$ cat src/rtl/rr_arbiter8_pkg.sv
// Shared types and constants for the eight-way round-robin arbiter.
package arb_pkg;

    // Two-state arbiter control: waiting for requests, or serving one owner.
    typedef enum logic {
        IDLE  = 1'b0,
        GRANT = 1'b1
    } arb_state_t;

    localparam int N     = 8;
    localparam int IDX_W = 3;

    // Expands an encoded requester index into its one-hot grant vector.
    function automatic logic [N-1:0] idx_to_onehot(input logic [IDX_W-1:0] idx);
        logic [N-1:0] vec;
        vec      = '0;
        vec[idx] = 1'b1;
        return vec;
    endfunction

endpackage : arb_pkg

$ cat src/rtl/rr_arbiter8_if.sv
// Request/grant bundle between the requesters and the arbiter.
interface rr_arbiter8_if;
    import arb_pkg::*;

    logic             enable;
    logic [N-1:0]     req;
    logic             done;
    logic [N-1:0]     gnt;
    logic [IDX_W-1:0] gnt_idx;
    logic             gnt_valid;
    logic             timeout;

    // Requester side: drives requests, enable and release.
    modport master (
        output enable, req, done,
        input  gnt, gnt_idx, gnt_valid, timeout
    );

    // Arbiter side: consumes requests and produces the registered grant.
    modport slave (
        input  enable, req, done,
        output gnt, gnt_idx, gnt_valid, timeout
    );

endinterface : rr_arbiter8_if

$ cat src/rtl/rr_arbiter8_pick.sv
// Rotating 8-to-3 priority encoder: the first set request bit at or after
// ptr (wrapping modulo 8) wins. Purely combinational.
module rr_pick
    import arb_pkg::*;
(
    input  logic [N-1:0]     req,
    input  logic [IDX_W-1:0] ptr,
    output logic [IDX_W-1:0] idx,
    output logic             found
);

    logic [IDX_W-1:0] cand;

    // Scan from the farthest offset back to ptr so the closest hit is written last.
    always_comb begin
        // NOTE: every signal assigned in this block gets a default first, so no
        // path leaves it unassigned and no latch is inferred.
        idx   = '0;
        found = 1'b0;
        cand  = '0;
        for (int i = N - 1; i >= 0; i--) begin
            // Addition wraps naturally at 3 bits, giving the modulo-8 rotation.
            cand = ptr + IDX_W'(i);
            if (req[cand]) begin
                idx   = cand;
                found = 1'b1;
            end
        end
    end

endmodule : rr_pick

$ cat src/rtl/rr_arbiter8.sv
// Eight-requester round-robin arbiter with hold limit. The winner keeps the
// grant until it signals done, drops its request, enable falls, or it has
// held for MAX_HOLD cycles. One idle cycle always separates two grants, and
// the pointer moves just past the last owner so every requester gets a turn.
module rr_arbiter8
    import arb_pkg::*;
#(
    parameter int MAX_HOLD = 16
) (
    input  logic          clk,
    input  logic          rst,
    rr_arbiter8_if.slave  bus
);

    localparam int HOLD_W = (MAX_HOLD > 2) ? $clog2(MAX_HOLD) : 1;
    localparam logic [HOLD_W-1:0] HOLD_LAST = HOLD_W'(MAX_HOLD - 1);

    arb_state_t        state_q,     state_d;
    logic [IDX_W-1:0]  ptr_q,       ptr_d;
    logic [HOLD_W-1:0] hold_cnt_q,  hold_cnt_d;
    logic [N-1:0]      gnt_q,       gnt_d;
    logic [IDX_W-1:0]  gnt_idx_q,   gnt_idx_d;
    logic              gnt_valid_q, gnt_valid_d;
    logic              timeout_q,   timeout_d;

    logic [IDX_W-1:0]  pick_idx;
    logic              pick_found;

    logic              rel_done;
    logic              rel_noreq;
    logic              rel_disable;
    logic              rel_limit;
    logic              release_now;

    rr_pick u_pick (
        .req   (bus.req),
        .ptr   (ptr_q),
        .idx   (pick_idx),
        .found (pick_found)
    );

    // Release causes for the current owner, listed in priority order.
    always_comb begin
        rel_done    = bus.done;
        rel_noreq   = ~bus.req[gnt_idx_q];
        rel_disable = ~bus.enable;
        rel_limit   = (hold_cnt_q == HOLD_LAST);
        release_now = rel_done | rel_noreq | rel_disable | rel_limit;
    end

    // Next-state logic for the FSM, pointer, hold counter and output registers.
    always_comb begin
        state_d     = state_q;
        ptr_d       = ptr_q;
        hold_cnt_d  = hold_cnt_q;
        gnt_d       = gnt_q;
        gnt_idx_d   = gnt_idx_q;
        gnt_valid_d = gnt_valid_q;
        timeout_d   = 1'b0;

        unique case (state_q)
            IDLE: begin
                if (bus.enable && pick_found) begin
                    state_d     = GRANT;
                    gnt_d       = idx_to_onehot(pick_idx);
                    gnt_idx_d   = pick_idx;
                    gnt_valid_d = 1'b1;
                    hold_cnt_d  = '0;
                end else begin
                    gnt_d       = '0;
                    gnt_valid_d = 1'b0;
                end
            end

            GRANT: begin
                if (release_now) begin
                    state_d     = IDLE;
                    gnt_d       = '0;
                    gnt_valid_d = 1'b0;
                    hold_cnt_d  = '0;
                    ptr_d       = gnt_idx_q + IDX_W'(1);
                    // Only a pure hold-limit revocation is reported as a timeout.
                    timeout_d   = rel_limit & ~rel_done & ~rel_noreq & ~rel_disable;
                end else begin
                    hold_cnt_d  = hold_cnt_q + HOLD_W'(1);
                end
            end

            default: begin
                state_d = IDLE;
            end
        endcase
    end

    // State and output registers with synchronous reset.
    always_ff @(posedge clk) begin
        // NOTE: sequential state uses non-blocking assignments so every flop
        // samples the pre-edge values regardless of statement order.
        if (rst) begin
            state_q     <= IDLE;
            ptr_q       <= '0;
            hold_cnt_q  <= '0;
            gnt_q       <= '0;
            gnt_idx_q   <= '0;
            gnt_valid_q <= 1'b0;
            timeout_q   <= 1'b0;
        end else begin
            state_q     <= state_d;
            ptr_q       <= ptr_d;
            hold_cnt_q  <= hold_cnt_d;
            gnt_q       <= gnt_d;
            gnt_idx_q   <= gnt_idx_d;
            gnt_valid_q <= gnt_valid_d;
            timeout_q   <= timeout_d;
        end
    end

    assign bus.gnt       = gnt_q;
    assign bus.gnt_idx   = gnt_idx_q;
    assign bus.gnt_valid = gnt_valid_q;
    assign bus.timeout   = timeout_q;

endmodule : rr_arbiter8

$ cat src/flat_wrapper.sv
// flat-port wrapper written by rule: the top's interface ports become plain ports
module rr_arbiter8_flat import arb_pkg::*;
#(
    parameter int MAX_HOLD = 16
)
  (clk, rst, bus_enable, bus_req, bus_done, bus_gnt, bus_gnt_idx, bus_gnt_valid, bus_timeout);
  rr_arbiter8_if bus_i ();
  input  logic clk;
  input  logic rst;
  input wire logic [$bits(bus_i.enable)-1:0] bus_enable;
  input wire logic [$bits(bus_i.req)-1:0] bus_req;
  input wire logic [$bits(bus_i.done)-1:0] bus_done;
  output wire logic [$bits(bus_i.gnt)-1:0] bus_gnt;
  output wire logic [$bits(bus_i.gnt_idx)-1:0] bus_gnt_idx;
  output wire logic [$bits(bus_i.gnt_valid)-1:0] bus_gnt_valid;
  output wire logic [$bits(bus_i.timeout)-1:0] bus_timeout;
  assign bus_i.enable = bus_enable;
  assign bus_i.req = bus_req;
  assign bus_i.done = bus_done;
  assign bus_gnt = bus_i.gnt;
  assign bus_gnt_idx = bus_i.gnt_idx;
  assign bus_gnt_valid = bus_i.gnt_valid;
  assign bus_timeout = bus_i.timeout;
  rr_arbiter8 #(.MAX_HOLD(MAX_HOLD)) u_core (.clk(clk), .rst(rst), .bus(bus_i));
endmodule
$ cat config.mk
export PLATFORM = asap7
export DESIGN_NAME = rr_arbiter8_flat
export DESIGN_NICKNAME = d
export VERILOG_FILES = /design/src/rtl/rr_arbiter8_pkg.sv /design/src/rtl/rr_arbiter8_if.sv /design/src/rtl/rr_arbiter8_pick.sv /design/src/rtl/rr_arbiter8.sv /design/src/flat_wrapper.sv
export SDC_FILE = /design/constraint.sdc
export NUM_CORES = 1
export LEC_CHECK = 0
export ABC_AREA = 1
export BUFFER_PORTS_ARGS = -buffer_cell BUFx4_ASAP7_75t_R
export CAP_MARGIN = 0
export CORE_ASPECT_RATIO = 1.1
export CORE_UTILIZATION = 55
export CORNER = TC
export DETAILED_ROUTE_END_ITERATION = 8
export PLACE_DENSITY = 0.84
export SLEW_MARGIN = 10
export SYNTH_ARGS = -nofsm -noshare
export SYNTH_HDL_FRONTEND = slang
export SYNTH_HIERARCHICAL = 1
export SYNTH_MINIMUM_KEEP_SIZE = 0
export SYNTH_SLANG_ARGS = --single-unit
$ cat constraint.sdc
# times in ps, capacitances in fF
create_clock -name clk -period 1070 [get_ports clk]
set_clock_uncertainty 10 [all_clocks]
set_input_delay 160.5 -clock clk [delete_from_list [all_inputs] [get_ports clk]]
set_output_delay 160.5 -clock clk [all_outputs]
set_load 2 [all_outputs]
==> reports/results.ini, run 1 <==
[run_status]
status=complete, no violations

[min_path]
worst_hold_path.endpoint=u_core/bus.gnt_valid$_SDFFE_PP0P_
hold_class=flip-flop to flip-flop
worst_hold_path.num_cells=1
hold_path_startpoint=u_core/bus.gnt_valid$_SDFFE_PP0P_

[worst_setup_path]
kind_of_start_point_of_the_critical_path=flip-flop
worst_path_top_cell_family_by_delay=simple AND/OR/NAND/NOR gates
r2r_start=u_core/ptr_q[0]$_SDFFE_PP0P_
worst-path-max-fanout=22
critPathMaxStageDelay_ps=101
crit_chain=INVx1 > XNOR2x2 > NOR2x1 > OA21x2 > NOR2x1 > AND4x1 > NAND2x1 > AND3x1 > INVx1 > OR2x2 > OR3x1 > AOI21x1
worst-path-buf-inv=2
worstSetupEndpointType=flip-flop
worst_ep_arrival_time_ps=577
ff2ff_path_depth=12
critPathKind=flip-flop to flip-flop
crit_required_ps=1095
critPathSlowestCell=INVx1_ASAP7_75t_R
r2r-end=u_core/bus.gnt[4]$_SDFFE_PP0P_
rrSetupSlack_ps=517

[clocking]
post_cts.repair.setup_buffers=0
clockRootBuffer=BUFx2_ASAP7_75t_R
insertion_delay_ps=49
tritoncts_num_sinks=21
h-tree-depth=1
cts_tree=built
holdBufCountCts=0
cts-resized-gates=0
cts_inserted_buffers=3
clk_path_buf_depth=2
clk_transition_reported_paths_ps=36

[synthesis]
postSynthRegisterBits=21
netlist-cell-type-count=29
synthArstFlopShare=0
postSynthCellCount=277
portion_of_the_post_synthesis_area_used_by_sequential_elements=0.1962
synth.area.top_cells=DFFHQNx1_ASAP7_75t_R, AOI21x1_ASAP7_75t_R, OAI21x1_ASAP7_75t_R
synth_area_per_cell_um2=0.1127
synth.largest_area_cell=DFFHQNx1_ASAP7_75t_R
synth_fp_nets=289
post-synth-top-area-fraction=0.1962
ys_warn_count=34
synth_commonest_cells=AOI21x1_ASAP7_75t_R, INVx1_ASAP7_75t_R, NAND2x1_ASAP7_75t_R
synth_top_flop_cell=DFFHQNx1_ASAP7_75t_R
synth.most_common_cell=AOI21x1_ASAP7_75t_R
mappedNetlistArea_um2=31.22

[detailed_routing]
aggregate_routed_wire_length_um=559
route.vias.total=2279
viasPerCell=6.493
wire_per_inst_um=1.593
ant_nets=0
detailedRoute.firstIterationViolations=34
detail_route.drc_violations=0
drt_pass1_iterations=2

[job]
max_cap_violations=0

[global_route]
track_usage=0.07831
global_route_wire_length_before_repair_um=938
globalRoutem4Util=0.01369
global_route.usage.m3=0.1663
first_global_vias=2130
grt_most_used_layer=M2
grt.m2_usage=0.1701
grt_start_max_net_pins=23
grt-ovfl-total=0

[die]
fp.dieH_um=9.901
num_rows=28
floorplan.core_area_um2=53.89
die_w_um=9.183
die_area_um2=90.92
top_level_ports=25
initial_core_util=0.5793

[sta]
relSlewSlack=0.3086
final_cycle_share=0.5165
setup_slack_ps=517.4
least_margin_pin_slew_ps=221.3
timing_max_transition_violations_final=0
setup_violations=0
max_freq_mhz=1810
min_tclk_post_route_ps=552.6
hold_violations=0
grt_setup_unrepaired=false
setup_total_negative_slack_ps=0

[power]
finalPower_mw=0.09767
power.leakage_nw=27.98
peakVddDrop_uv=609.3
power_density_mw_per_mm2=2828

[finish]
post_route_cells_drive_above_1_share=0.2237
layout.nets=308
antenna-diode-count=0
syn2layout_area_growth_pct=10.65

[place]
dp_hpwl_um=460.3
place.gp.congestion=0.5294
io_buffers=24
preCtsSetupSlack_ps=531.4

-- power by group --
group          leakage, nW  internal [mW]  switching (mW)
Sequential            4.65         0.0256         0.00208
Combinational         22.8         0.0205          0.0353
Clock                0.512        0.00681         0.00743
-- state kept, by name (all words and copies together), names as in the netlist --
register,count
u_core/bus.gnt,8
u_core/bus.gnt_valid,1
u_core/state_q,1
u_core/bus.gnt_idx,3
u_core/bus.timeout,1
u_core/hold_cnt_q,4
u_core/ptr_q,3
-- area by class of cell --
cell class | instances | area [um2]
well taps | 56 | 1.633
flip-flops and latches | 21 | 6.124
multi-input cells | 200 | 21.68
repair buffers | 24 | 2.449
clock buffers | 4 | 0.4228
inverters | 46 | 2.231
fillers | 284 | 19.35
-- routing by layer --
layer	vias up	wire (um)	share of wire
M7	-	0	0
M5	0	21	0.038
M3	104	289	0.52
M6	0	0	0
M1	930	-	-
M4	24	32	0.057
M2	1221	215	0.38
-- layout by cell type (no fill, tap or decap), types with 3 or more instances in the layout --
cell type              n
AOI21x1_ASAP7_75t_R   40
INVx1_ASAP7_75t_R     39
NAND2x1_ASAP7_75t_R   34
NOR2x1_ASAP7_75t_R    31
OAI21x1_ASAP7_75t_R   28
BUFx4_ASAP7_75t_R     24
DFFHQNx1_ASAP7_75t_R  21
NAND3x1_ASAP7_75t_R   10
OA21x2_ASAP7_75t_R     9
OR3x1_ASAP7_75t_R      8
AO21x1_ASAP7_75t_R     8
XOR2x2_ASAP7_75t_R     6
AND2x2_ASAP7_75t_R     6
INVx2_ASAP7_75t_R      4
NOR3x1_ASAP7_75t_R     4
BUFx2_ASAP7_75t_R      3
AND3x1_ASAP7_75t_R     3
NOR2x2_ASAP7_75t_R     3
-- cells by family after synthesis --
logic type	Yosys count	share of synthesized area
xor+xnor	8	0.04110
simple gates	105	0.3382
compound gates	87	0.3153
buf+inv	56	0.1093
flops	21	0.1962
-- worst register-to-register path: cells and delay by family, from the launching register on --
family | cells | stage delay, ps
AND/OR/NAND/NOR | 7 | 213
XOR/XNOR | 1 | 86
buffers and inverters | 2 | 134
flip-flops | 1 | 55
AO/OA/AOI/OAI | 2 | 43
-- metrics by stage --
stage / utilization / hold WS (ps) / std cells / cell area, um2
3_3_place_gp: 0.6331 / 52.84 / 347 / 34.12
2_1_floorplan: - / 46.43 / 277 / 31.22
5_1_grt: 0.6410 / 52.30 / 351 / 34.54
6_report: 0.6410 / 50.05 / 351 / 34.54
4_1_cts: 0.6410 / 50.51 / 351 / 34.54
3_5_place_dp: 0.6331 / 50.66 / 347 / 34.12
-- how the worst max path moves through the flow --
stage                                      start  slack, ps                             end  depth (start not counted)
floorplan                             bus_req[3]        592  u_core/bus.gnt[0]$_SDFFE_PP0P_                         14
finish              u_core/ptr_q[0]$_SDFFE_PP0P_        517  u_core/bus.gnt[4]$_SDFFE_PP0P_                         12
global placement                      bus_req[3]        542  u_core/bus.gnt[2]$_SDFFE_PP0P_                         14
CTS                 u_core/ptr_q[0]$_SDFFE_PP0P_        527  u_core/bus.gnt[4]$_SDFFE_PP0P_                         12
global route        u_core/ptr_q[0]$_SDFFE_PP0P_        504  u_core/bus.gnt[4]$_SDFFE_PP0P_                         12
detailed placement                    bus_req[3]        531  u_core/bus.gnt[2]$_SDFFE_PP0P_                         14
Note: power is estimated with default switching activity, not from simulation.
==> run 2, diff against run 1 <==
--- a/config.mk
+++ b/config.mk
@@ -9,10 +9,10 @@
 export BUFFER_PORTS_ARGS = -buffer_cell BUFx4_ASAP7_75t_R
 export CAP_MARGIN = 0
 export CORE_ASPECT_RATIO = 1.1
-export CORE_UTILIZATION = 55
+export CORE_UTILIZATION = 54
 export CORNER = TC
 export DETAILED_ROUTE_END_ITERATION = 8
-export PLACE_DENSITY = 0.84
+export PLACE_DENSITY = 0.86
 export SLEW_MARGIN = 10
 export SYNTH_ARGS = -nofsm -noshare
 export SYNTH_HDL_FRONTEND = slang
==> constraint.sdc (replaced) <==
# times in ps, capacitances in fF
create_clock -name clk -period 460 [get_ports clk]
set_clock_uncertainty 10 [all_clocks]
set_input_delay 69 -clock clk [delete_from_list [all_inputs] [get_ports clk]]
set_output_delay 69 -clock clk [all_outputs]
set_load 2 [all_outputs]
==> reports/results.ini, run 2 (same netlist as run 1, synthesis figures left out) <==
[worst_setup_path]
critPathSlowestCell=DFFHQNx1_ASAP7_75t_R
worstSetupEndpointType=flip-flop
r2r-end=u_core/hold_cnt_q[2]$_SDFFE_PP0P_
ff2ff_path_depth=14  ; +2
worst-path-buf-inv=3  ; +1
crit_required_ps=485  ; -609 ps
r2r_start=u_core/ptr_q[0]$_SDFFE_PP0P_
worst_path_top_cell_family_by_delay=simple AND/OR/NAND/NOR gates
worst-path-max-fanout=17  ; -23%
critPathMaxStageDelay_ps=56  ; -45 ps
rrSetupSlack_ps=27  ; -491 ps
critPathKind=flip-flop to flip-flop
worst_ep_arrival_time_ps=458  ; -119 ps
kind_of_start_point_of_the_critical_path=flip-flop
critical-path-top-cell-by-count=NAND2x1_ASAP7_75t_R
crit_chain=INVx1 > BUFx6f > XOR2x2 > NOR2x1 > OA21x2 > NOR2x1 > AND4x1 > NAND2x1 > AOI21x1 > INVx1 > NAND2x1 > XOR2x2 > NAND2x1 > NOR3x1

[detailed_routing]
detail_route.drc_violations=0  ; unchanged
viasPerCell=6.243  ; -3.8%
wl_m4_um=22  ; -31%
route.vias.total=2235  ; -1.9%
m3WireLength_um=296  ; +2.4%
drt_pass1_iterations=2  ; unchanged
ant_nets=0  ; unchanged
wire_per_inst_um=1.514  ; -4.9%
aggregate_routed_wire_length_um=542  ; -3.0%
wire_length_the_detailed_router_placed_on_m2_um=204  ; -5.1%
detailedRoute.firstIterationViolations=38  ; +12%

[run_status]
status=complete, no violations

[global_route]
track_usage=0.07415  ; -0.004154
grt_start_max_net_pins=18  ; -22%
global_route_wire_length_before_repair_um=919  ; -2.0%
first_global_vias=2177  ; +2.2%
grt-ovfl-total=0  ; unchanged

[sta]
setup_violations=0  ; unchanged
final_cycle_share=0.9420  ; +0.4255
least_margin_pin_slew_ps=157.8  ; -63.50 ps
min_tclk_post_route_ps=433.3  ; -119.3 ps
relSlewSlack=0.5070  ; +0.1984
max_freq_mhz=2308  ; +28%
timing_max_transition_violations_final=0  ; unchanged
hold_violations=0  ; unchanged
setup_total_negative_slack_ps=0  ; unchanged
setup_slack_ps=26.68  ; -490.7 ps
grt_setup_unrepaired=false

[place]
io_buffers=24  ; unchanged
preCtsSetupSlack_ps=16.45  ; -514.9 ps
dp_hpwl_um=461.4  ; +0.24%
place.gp.congestion=0.5581  ; +5.4%

[clocking]
post_cts.repair.setup_buffers=0  ; unchanged
clockRootBuffer=BUFx2_ASAP7_75t_R
insertion_delay_ps=47  ; -2 ps
tritoncts_num_sinks=21  ; unchanged
clk_path_buf_depth=2  ; unchanged
cts_tree=built
cts_inserted_buffers=3  ; unchanged
clk_transition_reported_paths_ps=38  ; +2 ps
h-tree-depth=1  ; unchanged

[finish]
final.fill_count=309  ; +8.8%
layout.cells.most_common_list=AOI21x1_ASAP7_75t_R, INVx1_ASAP7_75t_R, NAND2x1_ASAP7_75t_R, NOR2x1_ASAP7_75t_R, OAI21x1_ASAP7_75t_R
syn2layout_area_growth_pct=12.47
antenna-diode-count=0  ; unchanged
layout.nets=313  ; +1.6%
most_common_library_cell_in_the_layout_ignoring_fill_and_taps=AOI21x1_ASAP7_75t_R
post_route_cells_drive_above_1_share=0.2400  ; +0.01627
largest_register_ffs=8  ; unchanged

[min_path]
hold_class=primary input to flip-flop
hold_path_startpoint=rst
worst_hold_path.endpoint=u_core/bus.gnt[6]$_SDFFE_PP0P_
worst_hold_path.num_cells=2  ; +1

[die]
top_level_ports=25  ; unchanged
floorplan.core_area_um2=56.24  ; +4.4%
die_w_um=9.249  ; +0.72%
die_area_um2=92.25  ; +1.5%
fp.dieH_um=9.974  ; +0.74%
num_rows=29  ; +3.6%
initial_core_util=0.5551  ; -0.02418

[power]
power.leakage_nw=28.88  ; +3.2%
peakVddDrop_uv=1449  ; +140%
power_density_mw_per_mm2=6507  ; +130%

[job]
max_cap_violations=0  ; unchanged

==> run 2: repair_timing <==
item	CTS	global route
setup endpoints to repair	0	5
hold buffers	0	0
gates resized for setup	0	1
==> run 2: worst max path at each step <==
stage	start	to	slack, ps	depth (start not counted)
finish	u_core/ptr_q[0]$_SDFFE_PP0P_	u_core/hold_cnt_q[2]$_SDFFE_PP0P_	27	14
global route	u_core/ptr_q[0]$_SDFFE_PP0P_	u_core/hold_cnt_q[2]$_SDFFE_PP0P_	9	14
CTS	u_core/ptr_q[1]$_SDFFE_PP0P_	u_core/bus.gnt[4]$_SDFFE_PP0P_	13	14
detailed placement	u_core/ptr_q[1]$_SDFFE_PP0P_	u_core/hold_cnt_q[2]$_SDFFE_PP0P_	16	13
global placement	u_core/ptr_q[1]$_SDFFE_PP0P_	u_core/bus.gnt[0]$_SDFFE_PP0P_	22	14
floorplan	u_core/ptr_q[0]$_SDFFE_PP0P_	u_core/bus.gnt[0]$_SDFFE_PP0P_	25	14
==> run 2: cell type report <==
class	count	area [um2]	area share
timing repair buffer	29	2.945	0.08389
inverter	46	2.245	0.06395
multi-input combinational	200	21.68	0.6175
clock buffer	4	0.4228	0.01204
sequential	21	6.124	0.1744
tap	58	1.691	0.04817
==> run 2: metrics by stage <==
step	hold slack (ps)	instance area (um2)	total power [mW]	cells	utilization
floorplan	46.43	31.22	0.1824	277	-
detailed placement	48.49	34.67	0.1983	354	0.6165
global route	34.04	35.11	0.2359	358	0.6243
global placement	48.94	34.67	0.1969	354	0.6165
finish	35.51	35.11	0.2284	358	0.6243
CTS	35.67	35.09	0.2288	358	0.6241
==> run 2: report_power, final <==
part           switching (mW)  total [mW]  internal [mW]
registers             0.00473      0.0642         0.0594
logic                  0.0825       0.132         0.0491
clock network          0.0168      0.0326         0.0159
total                   0.104       0.228          0.124
==> run 2: routing by layer <==
metal | track usage | part of all wire | vias to the layer above
M1 | - | - | 940
M2 | 0.1562 | 0.38 | 1191
M3 | 0.1709 | 0.55 | 82
M4 | 0.007459 | 0.041 | 22
M5 | 0.01946 | 0.035 | 0
M6 | 0 | 0 | 0
M7 | 0 | 0 | -
==> run 3, diff against run 2 <==
--- a/config.mk
+++ b/config.mk
@@ -8,11 +8,13 @@
 export ABC_AREA = 1
 export BUFFER_PORTS_ARGS = -buffer_cell BUFx4_ASAP7_75t_R
 export CAP_MARGIN = 0
+export CELL_PAD_IN_SITES_DETAIL_PLACEMENT = 1
+export CELL_PAD_IN_SITES_GLOBAL_PLACEMENT = 2
 export CORE_ASPECT_RATIO = 1.1
-export CORE_UTILIZATION = 54
+export CORE_UTILIZATION = 34
 export CORNER = TC
 export DETAILED_ROUTE_END_ITERATION = 8
-export PLACE_DENSITY = 0.86
+export PLACE_DENSITY = 0.85
 export SLEW_MARGIN = 10
 export SYNTH_ARGS = -nofsm -noshare
 export SYNTH_HDL_FRONTEND = slang
==> reports/results.ini, run 3 (same netlist as run 1, synthesis figures left out) <==
[power]
peakVddDrop_uv=1177  ; -19%
power_density_mw_per_mm2=6471  ; -0.56%
finalPower_mw=0.2323  ; +1.7%
power.leakage_nw=29.51  ; +2.2%

[global_route]
global_route_wire_length_before_repair_um=1023  ; +11%
grt_start_max_net_pins=22  ; +4
first_global_vias=2176  ; -0.046%
grt-ovfl-total=0  ; unchanged
track_usage=0.05795  ; -0.01621

[finish]
register_area_um2=6.124  ; unchanged
most_common_library_cell_in_the_layout_ignoring_fill_and_taps=AOI21x1_ASAP7_75t_R
final.fill_count=591  ; +91%
post_route_cells_drive_above_1_share=0.2550  ; +0.01497
postLayoutCellArea_um2=35.90  ; +2.2%
syn2layout_area_growth_pct=14.99
multi_input_area_um2=21.80  ; +0.54%
antenna-diode-count=0  ; unchanged
layout.cells.most_common_list=AOI21x1_ASAP7_75t_R, INVx1_ASAP7_75t_R, NAND2x1_ASAP7_75t_R, NOR2x1_ASAP7_75t_R, OAI21x1_ASAP7_75t_R
largest_register_ffs=8  ; unchanged
layout.nets=315  ; +0.64%

[detailed_routing]
viasPerCell=5.941  ; -4.8%
detail_route.drc_violations=0  ; unchanged
wire_length_the_detailed_router_placed_on_m2_um=246  ; +21%
wl_m4_um=18  ; -18%
detailedRoute.firstIterationViolations=37  ; -2.6%
drt_pass1_iterations=3  ; +1
ant_nets=0  ; unchanged
m3WireLength_um=332  ; +12%
aggregate_routed_wire_length_um=614  ; +13%
top_layer=M5
route.vias.total=2222  ; -0.58%
wire_per_inst_um=1.642  ; +8.4%

[worst_setup_path]
critPathSlowestCell=XOR2x2_ASAP7_75t_R
crit_required_ps=486  ; about the same
crit_chain=INVx1 > BUFx10 > XOR2x2 > NOR2x1 > OA21x2 > NOR2x1 > AND4x1 > NAND2x1 > AOI21x1 > INVx1 > NAND2x1 > XOR2x2 > NAND2x1 > NOR3x1
critPathMaxStageDelay_ps=56  ; about the same
critPathKind=flip-flop to flip-flop
worst-path-max-fanout=21  ; +4
worst-path-buf-inv=3  ; unchanged
worst_ep_arrival_time_ps=471  ; +13 ps
kind_of_start_point_of_the_critical_path=flip-flop
worst_path_top_cell_family_by_delay=simple AND/OR/NAND/NOR gates
worstSetupEndpointType=flip-flop
critical-path-top-cell-by-count=NAND2x1_ASAP7_75t_R

[die]
top_level_ports=25  ; unchanged
fp.dieH_um=12.05  ; +21%
die_w_um=11.14  ; +20%
initial_core_util=0.3540  ; -0.2011
floorplan.core_area_um2=88.18  ; +57%
die_area_um2=134.2  ; +45%
num_rows=36  ; +24%

[min_path]
hold_class=primary input to flip-flop

[sta]
hold_violations=0  ; unchanged
grt_setup_unrepaired=false
final_cycle_share=0.9665  ; +0.02452
max_freq_mhz=2249  ; -2.5%
min_tclk_post_route_ps=444.6  ; +11.28 ps
relSlewSlack=0.5070  ; about the same
least_margin_pin_slew_ps=157.8  ; -0.001083 ps
timing_max_transition_violations_final=0  ; unchanged
setup_total_negative_slack_ps=0  ; unchanged
setup_violations=0  ; unchanged

[place]
dp_hpwl_um=525.9  ; +14%
detailed_place.area_um2=35.08  ; +1.2%
io_buffers=24  ; unchanged
place.gp.congestion=0.5521  ; -1.1%

[clocking]
clk_transition_reported_paths_ps=38  ; about the same
cts_tree=built
h-tree-depth=1  ; unchanged
cts_inserted_buffers=3  ; unchanged
insertion_delay_ps=48  ; about the same
tritoncts_num_sinks=21  ; unchanged
clockRootBuffer=BUFx2_ASAP7_75t_R
clk_path_buf_depth=2  ; unchanged

[run_status]
status=complete, no violations

[job]
max_cap_violations=0  ; unchanged

-- run 3: cell types whose count changed in the layout (fill, tap and decap cells not counted), sizes merged --
cell  before  now
BUF       33   35
-- run 3: routing by layer --
layer | up-vias | global-route usage
M3 | 50 | 0.1267
M2 | 1204 | 0.1286
M5 | 0 | 0.01309
M6 | 0 | 0
M7 | - | 0
M1 | 944 | -
M4 | 24 | 0.009066
-- run 3: what timing repair did --
action | CTS | global route
resized for setup | 0 | 6
setup buffers | 0 | 2
endpoints found under the setup margin | 0 | 6
hold buffers | 0 | 0
-- run 3: power breakdown --
group	switching [mW]	total (mW)	internal, mW
clock network	0.0169	0.0327	0.0158
registers	0.00487	0.0643	0.0594
logic	0.0840	0.135	0.0512
-- run 3: worst paths after layout --
kind,end,cells after the start,start,slack (ps)
setup reg to reg,u_core/hold_cnt_q[2]$_SDFFE_PP0P_,14,u_core/ptr_q[0]$_SDFFE_PP0P_,15
hold / removal,u_core/bus.gnt[3]$_SDFFE_PP0P_,2,rst,33
setup / recovery,u_core/hold_cnt_q[2]$_SDFFE_PP0P_,14,u_core/ptr_q[0]$_SDFFE_PP0P_,15
hold reg to reg,u_core/bus.gnt_valid$_SDFFE_PP0P_,1,u_core/bus.gnt_valid$_SDFFE_PP0P_,48
-- run 3: stage by stage --
stage,hold WS [ps],setup WS [ps],std cells,util
3_5_place_dp,48.30,12.28,368,0.3978
4_1_cts,33.75,8.692,372,0.4026
6_report,33.35,15.40,374,0.4071
3_3_place_gp,48.72,16.84,368,0.3978
5_1_grt,32.11,0.1043,374,0.4071
2_1_floorplan,46.43,25.32,277,-
-- run 3: cell type report --
type | instances | share of cell area
repair buffers | 31 | 0.08855
well taps | 72 | 0.05849
flip-flops and latches | 21 | 0.1706
multi-input cells | 200 | 0.6072
inverters | 46 | 0.06336
clock buffers | 4 | 0.01178
